$ cat config.mk
export PLATFORM = asap7
export DESIGN_NAME = fu_issue_scheduler
export DESIGN_NICKNAME = d
export VERILOG_FILES = /design/src/rtl/riscv_sched_pkg.sv /design/src/rtl/fu_issue_scheduler_rr_pick.sv /design/src/rtl/fu_issue_scheduler.sv
export SDC_FILE = /design/constraint.sdc
export NUM_CORES = 1
export LEC_CHECK = 0
export BUFFER_PORTS_ARGS = -buffer_cell BUFx2_ASAP7_75t_R
export CORE_ASPECT_RATIO = 1.25
export CORE_MARGIN = 1.2
export CORE_UTILIZATION = 45
export CORNER = WC
export CTS_BUF_LIST = BUFx4_ASAP7_75t_R BUFx8_ASAP7_75t_R
export DETAILED_ROUTE_END_ITERATION = 16
export PLACE_DENSITY = 0.75
export RECOVER_POWER = 50
export SLEW_MARGIN = 20
export SYNTH_ARGS = -nofsm -noshare
export SYNTH_HDL_FRONTEND = slang
export SYNTH_SLANG_ARGS = --single-unit
$ cat constraint.sdc
# times in ps, capacitances in fF
create_clock -name clk_i -period 1665 [get_ports clk_i]
set_input_delay 0 -clock clk_i [delete_from_list [all_inputs] [get_ports clk_i]]
set_output_delay 0 -clock clk_i [all_outputs]
set_load 3 [all_outputs]
$ cat src/rtl/riscv_sched_pkg.sv
// Shared scheduler types and constants for dispatch/issue and the FU issue scheduler.
package riscv_sched_pkg;
    localparam logic FU_ALU      = 1'b0;
    localparam logic FU_MEM      = 1'b1;
    localparam int   NUM_ALU_FUS = 2;
    localparam int   NUM_MEM_FUS = 1;

    typedef enum logic {FU_TYPE_ALU = 1'b0, FU_TYPE_MEM = 1'b1} fu_type_t;
    typedef enum logic {IDLE = 1'b0, BUSY = 1'b1} mem_fsm_t;
endpackage

$ cat src/rtl/fu_issue_scheduler_rr_pick.sv
// Rotating find-first-set: first set bit of req at or above ptr, wrapping mod N.
module rr_pick #(
    parameter  int N = 16,
    localparam int W = $clog2(N)
) (
    input  logic [N-1:0] req,
    input  logic [W-1:0] ptr,
    output logic         hit,
    output logic [W-1:0] idx
);
    logic [W-1:0] cand;

    // Walk offsets high to low so the smallest offset from ptr wins.
    always_comb begin
        hit  = 1'b0;
        idx  = '0;
        cand = '0;
        for (int i = N - 1; i >= 0; i--) begin
            cand = ptr + W'(i);
            if (req[cand]) begin
                hit = 1'b1;
                idx = cand;
            end
        end
    end
endmodule

$ cat src/rtl/fu_issue_scheduler.sv
// Issues up to two ALU ops and one MEM op per cycle from the RS array, round-robin per class.
// Optional FU_ISSUE_STATS_EN adds saturating issue/stall counters.
module fu_issue_scheduler
    import riscv_sched_pkg::*;
#(
    parameter  int NUM_RS_ROWS = 16,
    localparam int ROW_W       = $clog2(NUM_RS_ROWS)
) (
    input  logic                   clk_i,
    input  logic                   rst_i,
    input  logic [NUM_RS_ROWS-1:0] rs_use_i,
    input  logic [NUM_RS_ROWS-1:0] rs_ready_i,
    input  logic [NUM_RS_ROWS-1:0] rs_fu_type_i,
    input  logic                   alu_stall_i,
    input  logic                   mem_done_i,
    output logic                   alu0_issue_o,
    output logic [ROW_W-1:0]       alu0_row_o,
    output logic                   alu1_issue_o,
    output logic [ROW_W-1:0]       alu1_row_o,
    output logic                   mem_issue_o,
    output logic [ROW_W-1:0]       mem_row_o,
    output logic [NUM_RS_ROWS-1:0] rs_clear_o,
    output logic                   mem_busy_o
`ifdef FU_ISSUE_STATS_EN
    ,
    output logic [31:0]            stat_alu_issued_o,
    output logic [31:0]            stat_mem_issued_o,
    output logic [31:0]            stat_stall_cycles_o
`endif
);
    localparam int N = NUM_RS_ROWS;

    logic [N-1:0]     elig, alu_req, alu_req1, mem_req, clear_next;
    logic             alu_hit0, alu_hit1, mem_hit;
    logic [ROW_W-1:0] alu_idx0, alu_idx1, mem_idx;
    logic [ROW_W-1:0] alu_ptr, mem_ptr;
    logic             alu_go0, alu_go1, mem_go;
    mem_fsm_t         mem_state;

    // Rows granted last cycle are still visible in the RS until the coming edge.
    assign elig     = rs_use_i & rs_ready_i & ~rs_clear_o;
    assign alu_req  = elig & ~rs_fu_type_i;
    assign mem_req  = elig & rs_fu_type_i;
    assign alu_req1 = alu_req & ~(N'(1) << alu_idx0);

    rr_pick #(.N(N)) u_pick_alu0 (.req(alu_req),  .ptr(alu_ptr), .hit(alu_hit0), .idx(alu_idx0));
    rr_pick #(.N(N)) u_pick_alu1 (.req(alu_req1), .ptr(alu_ptr), .hit(alu_hit1), .idx(alu_idx1));
    rr_pick #(.N(N)) u_pick_mem  (.req(mem_req),  .ptr(mem_ptr), .hit(mem_hit),  .idx(mem_idx));

    assign alu_go0 = alu_hit0 & ~alu_stall_i;
    assign alu_go1 = alu_hit1 & ~alu_stall_i;
    assign mem_go  = mem_hit & (mem_state == IDLE);

    always_comb begin
        clear_next = '0;
        if (alu_go0) clear_next[alu_idx0] = 1'b1;
        if (alu_go1) clear_next[alu_idx1] = 1'b1;
        if (mem_go)  clear_next[mem_idx]  = 1'b1;
    end

    always_ff @(posedge clk_i) begin
        if (rst_i) begin
            alu0_issue_o <= 1'b0;
            alu0_row_o   <= '0;
            alu1_issue_o <= 1'b0;
            alu1_row_o   <= '0;
            mem_issue_o  <= 1'b0;
            mem_row_o    <= '0;
            rs_clear_o   <= '0;
            alu_ptr      <= '0;
            mem_ptr      <= '0;
            mem_state    <= IDLE;
        end else begin
            alu0_issue_o <= alu_go0;
            alu0_row_o   <= alu_go0 ? alu_idx0 : '0;
            alu1_issue_o <= alu_go1;
            alu1_row_o   <= alu_go1 ? alu_idx1 : '0;
            mem_issue_o  <= mem_go;
            mem_row_o    <= mem_go ? mem_idx : '0;
            rs_clear_o   <= clear_next;
            if (alu_go1)      alu_ptr <= alu_idx1 + ROW_W'(1);
            else if (alu_go0) alu_ptr <= alu_idx0 + ROW_W'(1);
            case (mem_state)
                IDLE: if (mem_go) begin
                    mem_state <= BUSY;
                    mem_ptr   <= mem_idx + ROW_W'(1);
                end
                BUSY: if (mem_done_i) mem_state <= IDLE;
                default: mem_state <= IDLE;
            endcase
        end
    end

    assign mem_busy_o = (mem_state == BUSY);

`ifdef FU_ISSUE_STATS_EN
    logic [32:0] alu_sum, mem_sum, stall_sum;

    assign alu_sum   = {1'b0, stat_alu_issued_o} + 33'(alu_go0) + 33'(alu_go1);
    assign mem_sum   = {1'b0, stat_mem_issued_o} + 33'(mem_go);
    assign stall_sum = {1'b0, stat_stall_cycles_o} + 33'((|elig) & ~(alu_go0 | mem_go));

    always_ff @(posedge clk_i) begin
        if (rst_i) begin
            stat_alu_issued_o   <= '0;
            stat_mem_issued_o   <= '0;
            stat_stall_cycles_o <= '0;
        end else begin
            stat_alu_issued_o   <= alu_sum[32]   ? '1 : alu_sum[31:0];
            stat_mem_issued_o   <= mem_sum[32]   ? '1 : mem_sum[31:0];
            stat_stall_cycles_o <= stall_sum[32] ? '1 : stall_sum[31:0];
        end
    end
`endif
endmodule
# --- Word level (Yosys, flattened, before mapping) ---
# Cells that the tools add are included.
op_classes:
  reduce_logical: 8
  shifts: 1
  muxes: 206
  n_bitwise: 18
  order_cmp: 38
  n_addsub: 33
ops:
  columns: ["operator", "count"]
  rows:
  - ["$mux W4", 50]
  - ["$bmux W1 S4", 48]
  - ["$lt A4 B5 Y1 const B", 35]
  - ["$mux W1", 101]
  - ["$and A16 B16 Y16", 5]
  - ["$add A4 B4 Y4 const B", 16]
  - ["$mux W16", 3]
  - ["$not A16 Y16", 3]
  - ["$add A4 B3 Y4 const B", 8]
  - ["$or A16 B16 Y16", 2]
  - ["$add A4 B1 Y4 const B", 5]
  - ["$add A4 B2 Y4 const B", 4]
  - ["$shl A1 B4 Y16 const A", 1]
  - ["$demux W1 S4", 3]
  - ["$ge A4 B1 Y1 const B", 3]
  - ["$reduce_or A2 Y1", 3]
  - ["$not A1 Y1", 5]
  - ["$and A1 B1 Y1", 3]
  - ["$logic_and A1 B1 Y1", 3]
  - ["$pmux W1 S2", 1]
  - ["$reduce_and A2 Y1", 1]
  - ["$reduce_bool A2 Y1", 1]
word_totals:
  output_inout_bits: 32
  wordCells: 314
  ff_bits: 40
  inputBits: 52

# --- Longest topological paths before layout ---
logic_depth:
  word_depth: 50
  ltp_mapped: 27
  depth_no_buf: 22

# --- Hierarchy ---
# Synthesis repeated with hierarchy kept, for this count alone.
hier_totals:
  cells_unflattened: 1325
  area_unflattened_um2: 137.796
modules_own_cells:
  columns: ["module", "instances", "seq_area_each_um2", "area_each_um2", "cells_each"]
  rows:
  - ["rr_pick", 3, 0.000, 34.278, 336]
  - ["fu_issue_scheduler", 1, 11.664, 34.963, 317]

# --- Worst setup path before layout ---
# OpenSTA, ideal clock, no wires.
synth_timing:
  path_type: "flip-flop to flip-flop"
  startpoint: "reg alu_ptr[0]"
  endpoint: "reg alu_ptr[2]"
  synth_period_minus_slack_ps: 1337.5
  stages_incl_launch_ff: 27
  arrival_ps: 1310.6
  path_buffers: 5
  t_required_ps: 1638.1
  setup_time_ps: 26.9
  slack_ps: 327.5
  path_cell_list: "DFFHQNx1 -> AND2x4 -> BUFx6f -> AND3x1 -> OR4x1 -> AO22x2 -> OR2x2 -> AO221x1 -> AO221x1 -> AOI211x1 -> AOI221x1 -> OR4x1 -> BUFx3 -> OA211x2 -> BUFx3 -> OA31x2 -> AO221x1 -> OA31x2 -> NOR2x1 -> AND5x1 -> AND5x1 -> OR2x2 -> BUFx4f -> OA31x2 -> XNOR2x1 -> OA211x2 -> BUFx6f"
synth_via:
  elab_chain_cells: 42
  word_cells_on_any_way: 153
  cone_classes: "17 x add/sub; 1 x shift; 130 x mux; 4 x bitwise; 1 x reduce/logical"
synth_rtl:
  columns: ["item", "line", "text"]
  rows:
  - ["start: declaration", "fu_issue_scheduler.sv:36", "logic [ROW_W-1:0] alu_ptr, mem_ptr;"]
  - ["start signal: assignment", "fu_issue_scheduler.sv:81", "if (alu_go1) alu_ptr <= alu_idx1 + ROW_W'(1);"]
  - ["start signal: assignment", "fu_issue_scheduler.sv:82", "else if (alu_go0) alu_ptr <= alu_idx0 + ROW_W'(1);"]
  - ["$add A4 B4 Y4", "fu_issue_scheduler_rr_pick.sv:19", "cand = ptr + W'(i);"]
  - ["$bmux W1 S4", "fu_issue_scheduler_rr_pick.sv:20", "if (req[cand]) begin"]
  - ["$mux W1 (implied by the code)", "fu_issue_scheduler_rr_pick.sv:20", null]
  - ["$mux W4 (16 in a row)", "fu_issue_scheduler_rr_pick.sv:20", null]
  - ["$shl A1 B4 Y16", "fu_issue_scheduler.sv:44", "assign alu_req1 = alu_req & ~(N'(1) << alu_idx0);"]
  - ["$not A16 Y16", "fu_issue_scheduler.sv:44", null]
  - ["$and A16 B16 Y16", "fu_issue_scheduler.sv:44", null]
  - ["$bmux W1 S4", "fu_issue_scheduler_rr_pick.sv:20", null]
  - ["$mux W1 (implied by the code)", "fu_issue_scheduler_rr_pick.sv:20", null]
  - ["$mux W4 or $mux W1 (tied branches) (16 in a row)", "fu_issue_scheduler_rr_pick.sv:20", null]
  - ["$add A4 B1 Y4 or $and A1 B1 Y1 (tied branches)", "fu_issue_scheduler.sv:81, fu_issue_scheduler.sv:51", null]
  - ["$mux W4 or $reduce_bool A2 Y1 (tied branches)", null, null]
# Parallel ways exist; a longest one is shown, timed or not. The select of a mux whose other input is x is not followed.
# A chain may end at the register's enable or synchronous reset.

# --- Worst setup path after layout ---
layout_timing:
  startpoint: "reg alu_ptr[0]"
  endpoint: "reg alu_ptr[3]"
# Same word-level chain as after synthesis.

==> metrics.txt <==
pre-CTS setup slack=134 ps; synthesis-stage register bit count=40; worst reg-to-reg path cell count=23; Initial Utilization=46.0%; max frequency=635 MHz; hold wc startpoint=alu_stall_i; Final setup viols=0; wire length of the first global-routing pass=6940 µm; later-pin clock latency in the skew report=83 ps; worst min path class=in2reg; Slew HR=23.4%; post-synth design cell area=149 µm²; DRT antenna net count=0; number of nets in the synthesized netlist=1,407; number of detailed-route iterations in the first pass=4; unrepaired setup endpoints after global routing=false; Cells after Synth=1,355; crit path max fanout=36; capturing element type of the critical path=flip-flop; detailed placer's ending HPWL=3820 µm; CP Cell Sequence=BUFx3 -> OA21x2 -> XNOR2x2 -> AND2x2 -> AO22x2 -> NOR2x1 -> AND2x2 -> AO221x1 -> AOI211x1 -> AOI221x1 -> OR4x1 -> OA211x2 -> OR3x1 -> AO33x2 -> OR3x1 -> NOR2x1 -> AND5x1 -> AND5x1 -> OR2x2 -> NOR2x1 -> OA22x2 -> OR4x1 -> NAND3x1; Buf+Inv Stages, Crit Path=1; Synth top area share=7.81%; area leader, netlist=DFFHQNx1; final-report hold violation count=0; DRC violations left=0; clock-pin slew on the worst setup and hold paths=35 ps; Root Driver=BUFx4; Startpoint Class=flip-flop; smallest setup slack after layout=90.4 ps; worst-case clock skew=6.22 ps; pin count of the biggest net entering global routing=42; Ports=84; vias in the first global route=12,491; number of synthesis warnings=1; terminus of the critical flop-to-flop path=alu_ptr[3]$_SDFFE_PP0P_; Final Cycle Share=94.6%; net count reported at finish=1,433; Die Outline Area=426 µm²; max-slew violation total from the final report=0; Core ar.=325 µm²; Worst path slowest cell=DFFHQNx3; slowest cell delay on critical path=170 ps; final WL=4750 µm; Crit Path Class=reg2reg; Overflow after GRT=0; sequential share of the synthesized area=7.81%; proportion of layout cells with a drive suffix above 1=33.9%; endpoint with the worst hold slack=alu1_row_o[0]$_SDFF_PP0_; most common flop cell mapped by yosys=DFFHQNx1; run status=finished clean; overall fraction of global-route tracks in use=12.9%; DR iter-0 viols=546; required arrival time at the worst endpoint=1725 ps; hold depth=4; width of the die=18.7 µm; area growth from synthesis to final layout=3.92%; Worst Max-Slew Pin Slew=245 ps; number of inserted diodes=0; clk buf depth=2; clock tree from TritonCTS=built; port bufs=83; clock period minus worst slack=1575 ps; count of unique library cells instantiated by Yosys=47; total via count after detailed routing=14,250; Post-Synthesis Mean Instance Area=0.110 µm²; routed wire length per instance=3.10 µm; dominant cells by area after synthesis=DFFHQNx1 7.8%, AND2x2 6.7%, AO21x1 6.1%, AND3x1 6.1%, NAND2x1 5.9%; synth cell count leaders=114 x AND2x2, 105 x AO21x1, 104 x AND3x1; final total negative setup slack=0 ps; Synth async-reset ratio=0%; arrival time reported for the critical path endpoint=1634 ps; cell with the most instances after synthesis=AND2x2; setup slack of the most critical reg-to-reg path=90 ps; number of sinks handled by clock tree synthesis=40; number of standard-cell rows in the floorplan=74; vertical die dimension=22.8 µm; launch instance of the worst register-to-register path=alu_ptr[0]$_SDFFE_PP0P_; max-cap violations=0; depth of the CTS H-tree=2; weighted congestion reported at the end of routability-driven placement=0.688; kind of cell adding the most delay to the critical path=simple AND/OR/NAND/NOR gates; cts bufs inserted=5; via density per instance=9.31; Top cell by count, worst path=NOR2x1
## repair_timing
action,CTS,global route
setup buffers,0,0
endpoints found under the hold margin,8,0
resized for setup,0,0
hold buffers,8,0
## worst max path at each step
stage | startpoint | cells after the start | slack, ps | end
after floorplan | alu_ptr[0]$_SDFFE_PP0P_ | 26 | 328 | alu_ptr[2]$_SDFFE_PP0P_
after global placement | alu_ptr[0]$_SDFFE_PP0P_ | 23 | 149 | alu_ptr[3]$_SDFFE_PP0P_
after detailed placement | alu_ptr[0]$_SDFFE_PP0P_ | 23 | 134 | alu_ptr[3]$_SDFFE_PP0P_
after CTS | alu_ptr[0]$_SDFFE_PP0P_ | 23 | 130 | alu_ptr[3]$_SDFFE_PP0P_
after global routing | alu_ptr[0]$_SDFFE_PP0P_ | 23 | 74 | alu_ptr[3]$_SDFFE_PP0P_
final | alu_ptr[0]$_SDFFE_PP0P_ | 23 | 90 | alu_ptr[3]$_SDFFE_PP0P_
## metrics by stage
stage	hold slack (ps)	std cells	area, µm²	utilization [%]
after floorplan	21.4	1355	149	-
after global placement	43.6	1512	154	47.3
after detailed placement	44.4	1512	154	47.3
after CTS	11.5	1528	155	47.7
after global routing	12.4	1530	155	47.8
final	7.84	1530	155	47.8
## final cells by class
cell class	count	area, µm²
fillers	1744	169
multi-input cells	1141	127
flip-flops and latches	40	11.7
repair buffers	104	7.84
well taps	148	4.32
inverters	89	3.97
clock buffers	6	0.612
clock inverters	2	0.146
## per-layer routing
metal	vias up	share of wire, %	global-route usage [%]	wire length [µm]
M6	2	0.084	0	4
M5	6	5.1	3.74	240
M2	7494	28	25.7	1340
M3	1324	53	29.4	2510
M1	5203	-	-	-
M4	221	14	2.76	647
M7	-	0.23	0.266	11
## cell usage in the layout (no fill, tap or decap), drive strengths merged, types with 10 or more instances in the layout
cell type / netlist / final
AND2: 117 / 117
BUF: 85 / 110
AO21: 105 / 105
AND3: 105 / 105
NAND2: 100 / 100
INV: 89 / 91
OR3: 75 / 75
AND4: 64 / 64
OA21: 55 / 55
NOR2: 52 / 52
OA211: 47 / 47
DFFHQN: 40 / 40
AOI211: 36 / 36
XNOR2: 36 / 36
OAI21: 35 / 35
OR2: 32 / 32
OR4: 31 / 31
AOI21: 28 / 28
AND5: 26 / 26
NAND3: 25 / 25
NOR3: 22 / 22
AO32: 19 / 19
OA31: 19 / 19
AOI22: 18 / 18
AO221: 18 / 18
OR5: 17 / 17
AO22: 14 / 14
AO211: 10 / 10
AO222: 10 / 10
## worst register-to-register path, stage by stage (launching register included)
cell      delay [ps]
DFFHQNx3         170
BUFx3            126
OA21x2            77
XNOR2x2           56
AND2x2            47
AO22x2            51
NOR2x1            40
AND2x2            42
AO221x1           47
AOI211x1          55
AOI221x1          58
OR4x1            102
OA211x2           73
OR3x1             58
AO33x2            75
OR3x1             55
NOR2x1            32
AND5x1            67
AND5x1            71
OR2x2             72
NOR2x1            44
OA22x2            45
OR4x1             65
NAND3x1           26
## cell families (layout without fill, tap and decap cells)
group	after synthesis	in the layout	synth area share (%)
AOI/OAI and AO/OA	435	435	37.1
DFF	40	40	7.81
xor gates and xnor gates	40	40	4.33
and+or+nand+nor	666	666	43.3
buffers and inverters	174	201	7.42
## sequential cells by signal (all words and copies together) (netlist names)
register / flops
alu1_row_o: 4
alu0_issue_o: 1
alu_ptr: 4
mem_busy_o: 1
alu0_row_o: 4
mem_issue_o: 1
mem_ptr: 4
rs_clear_o: 16
alu1_issue_o: 1
mem_row_o: 4
Power is not shown: default switching activity piles up to over one toggle a cycle in this logic, so the estimate is an artifact.
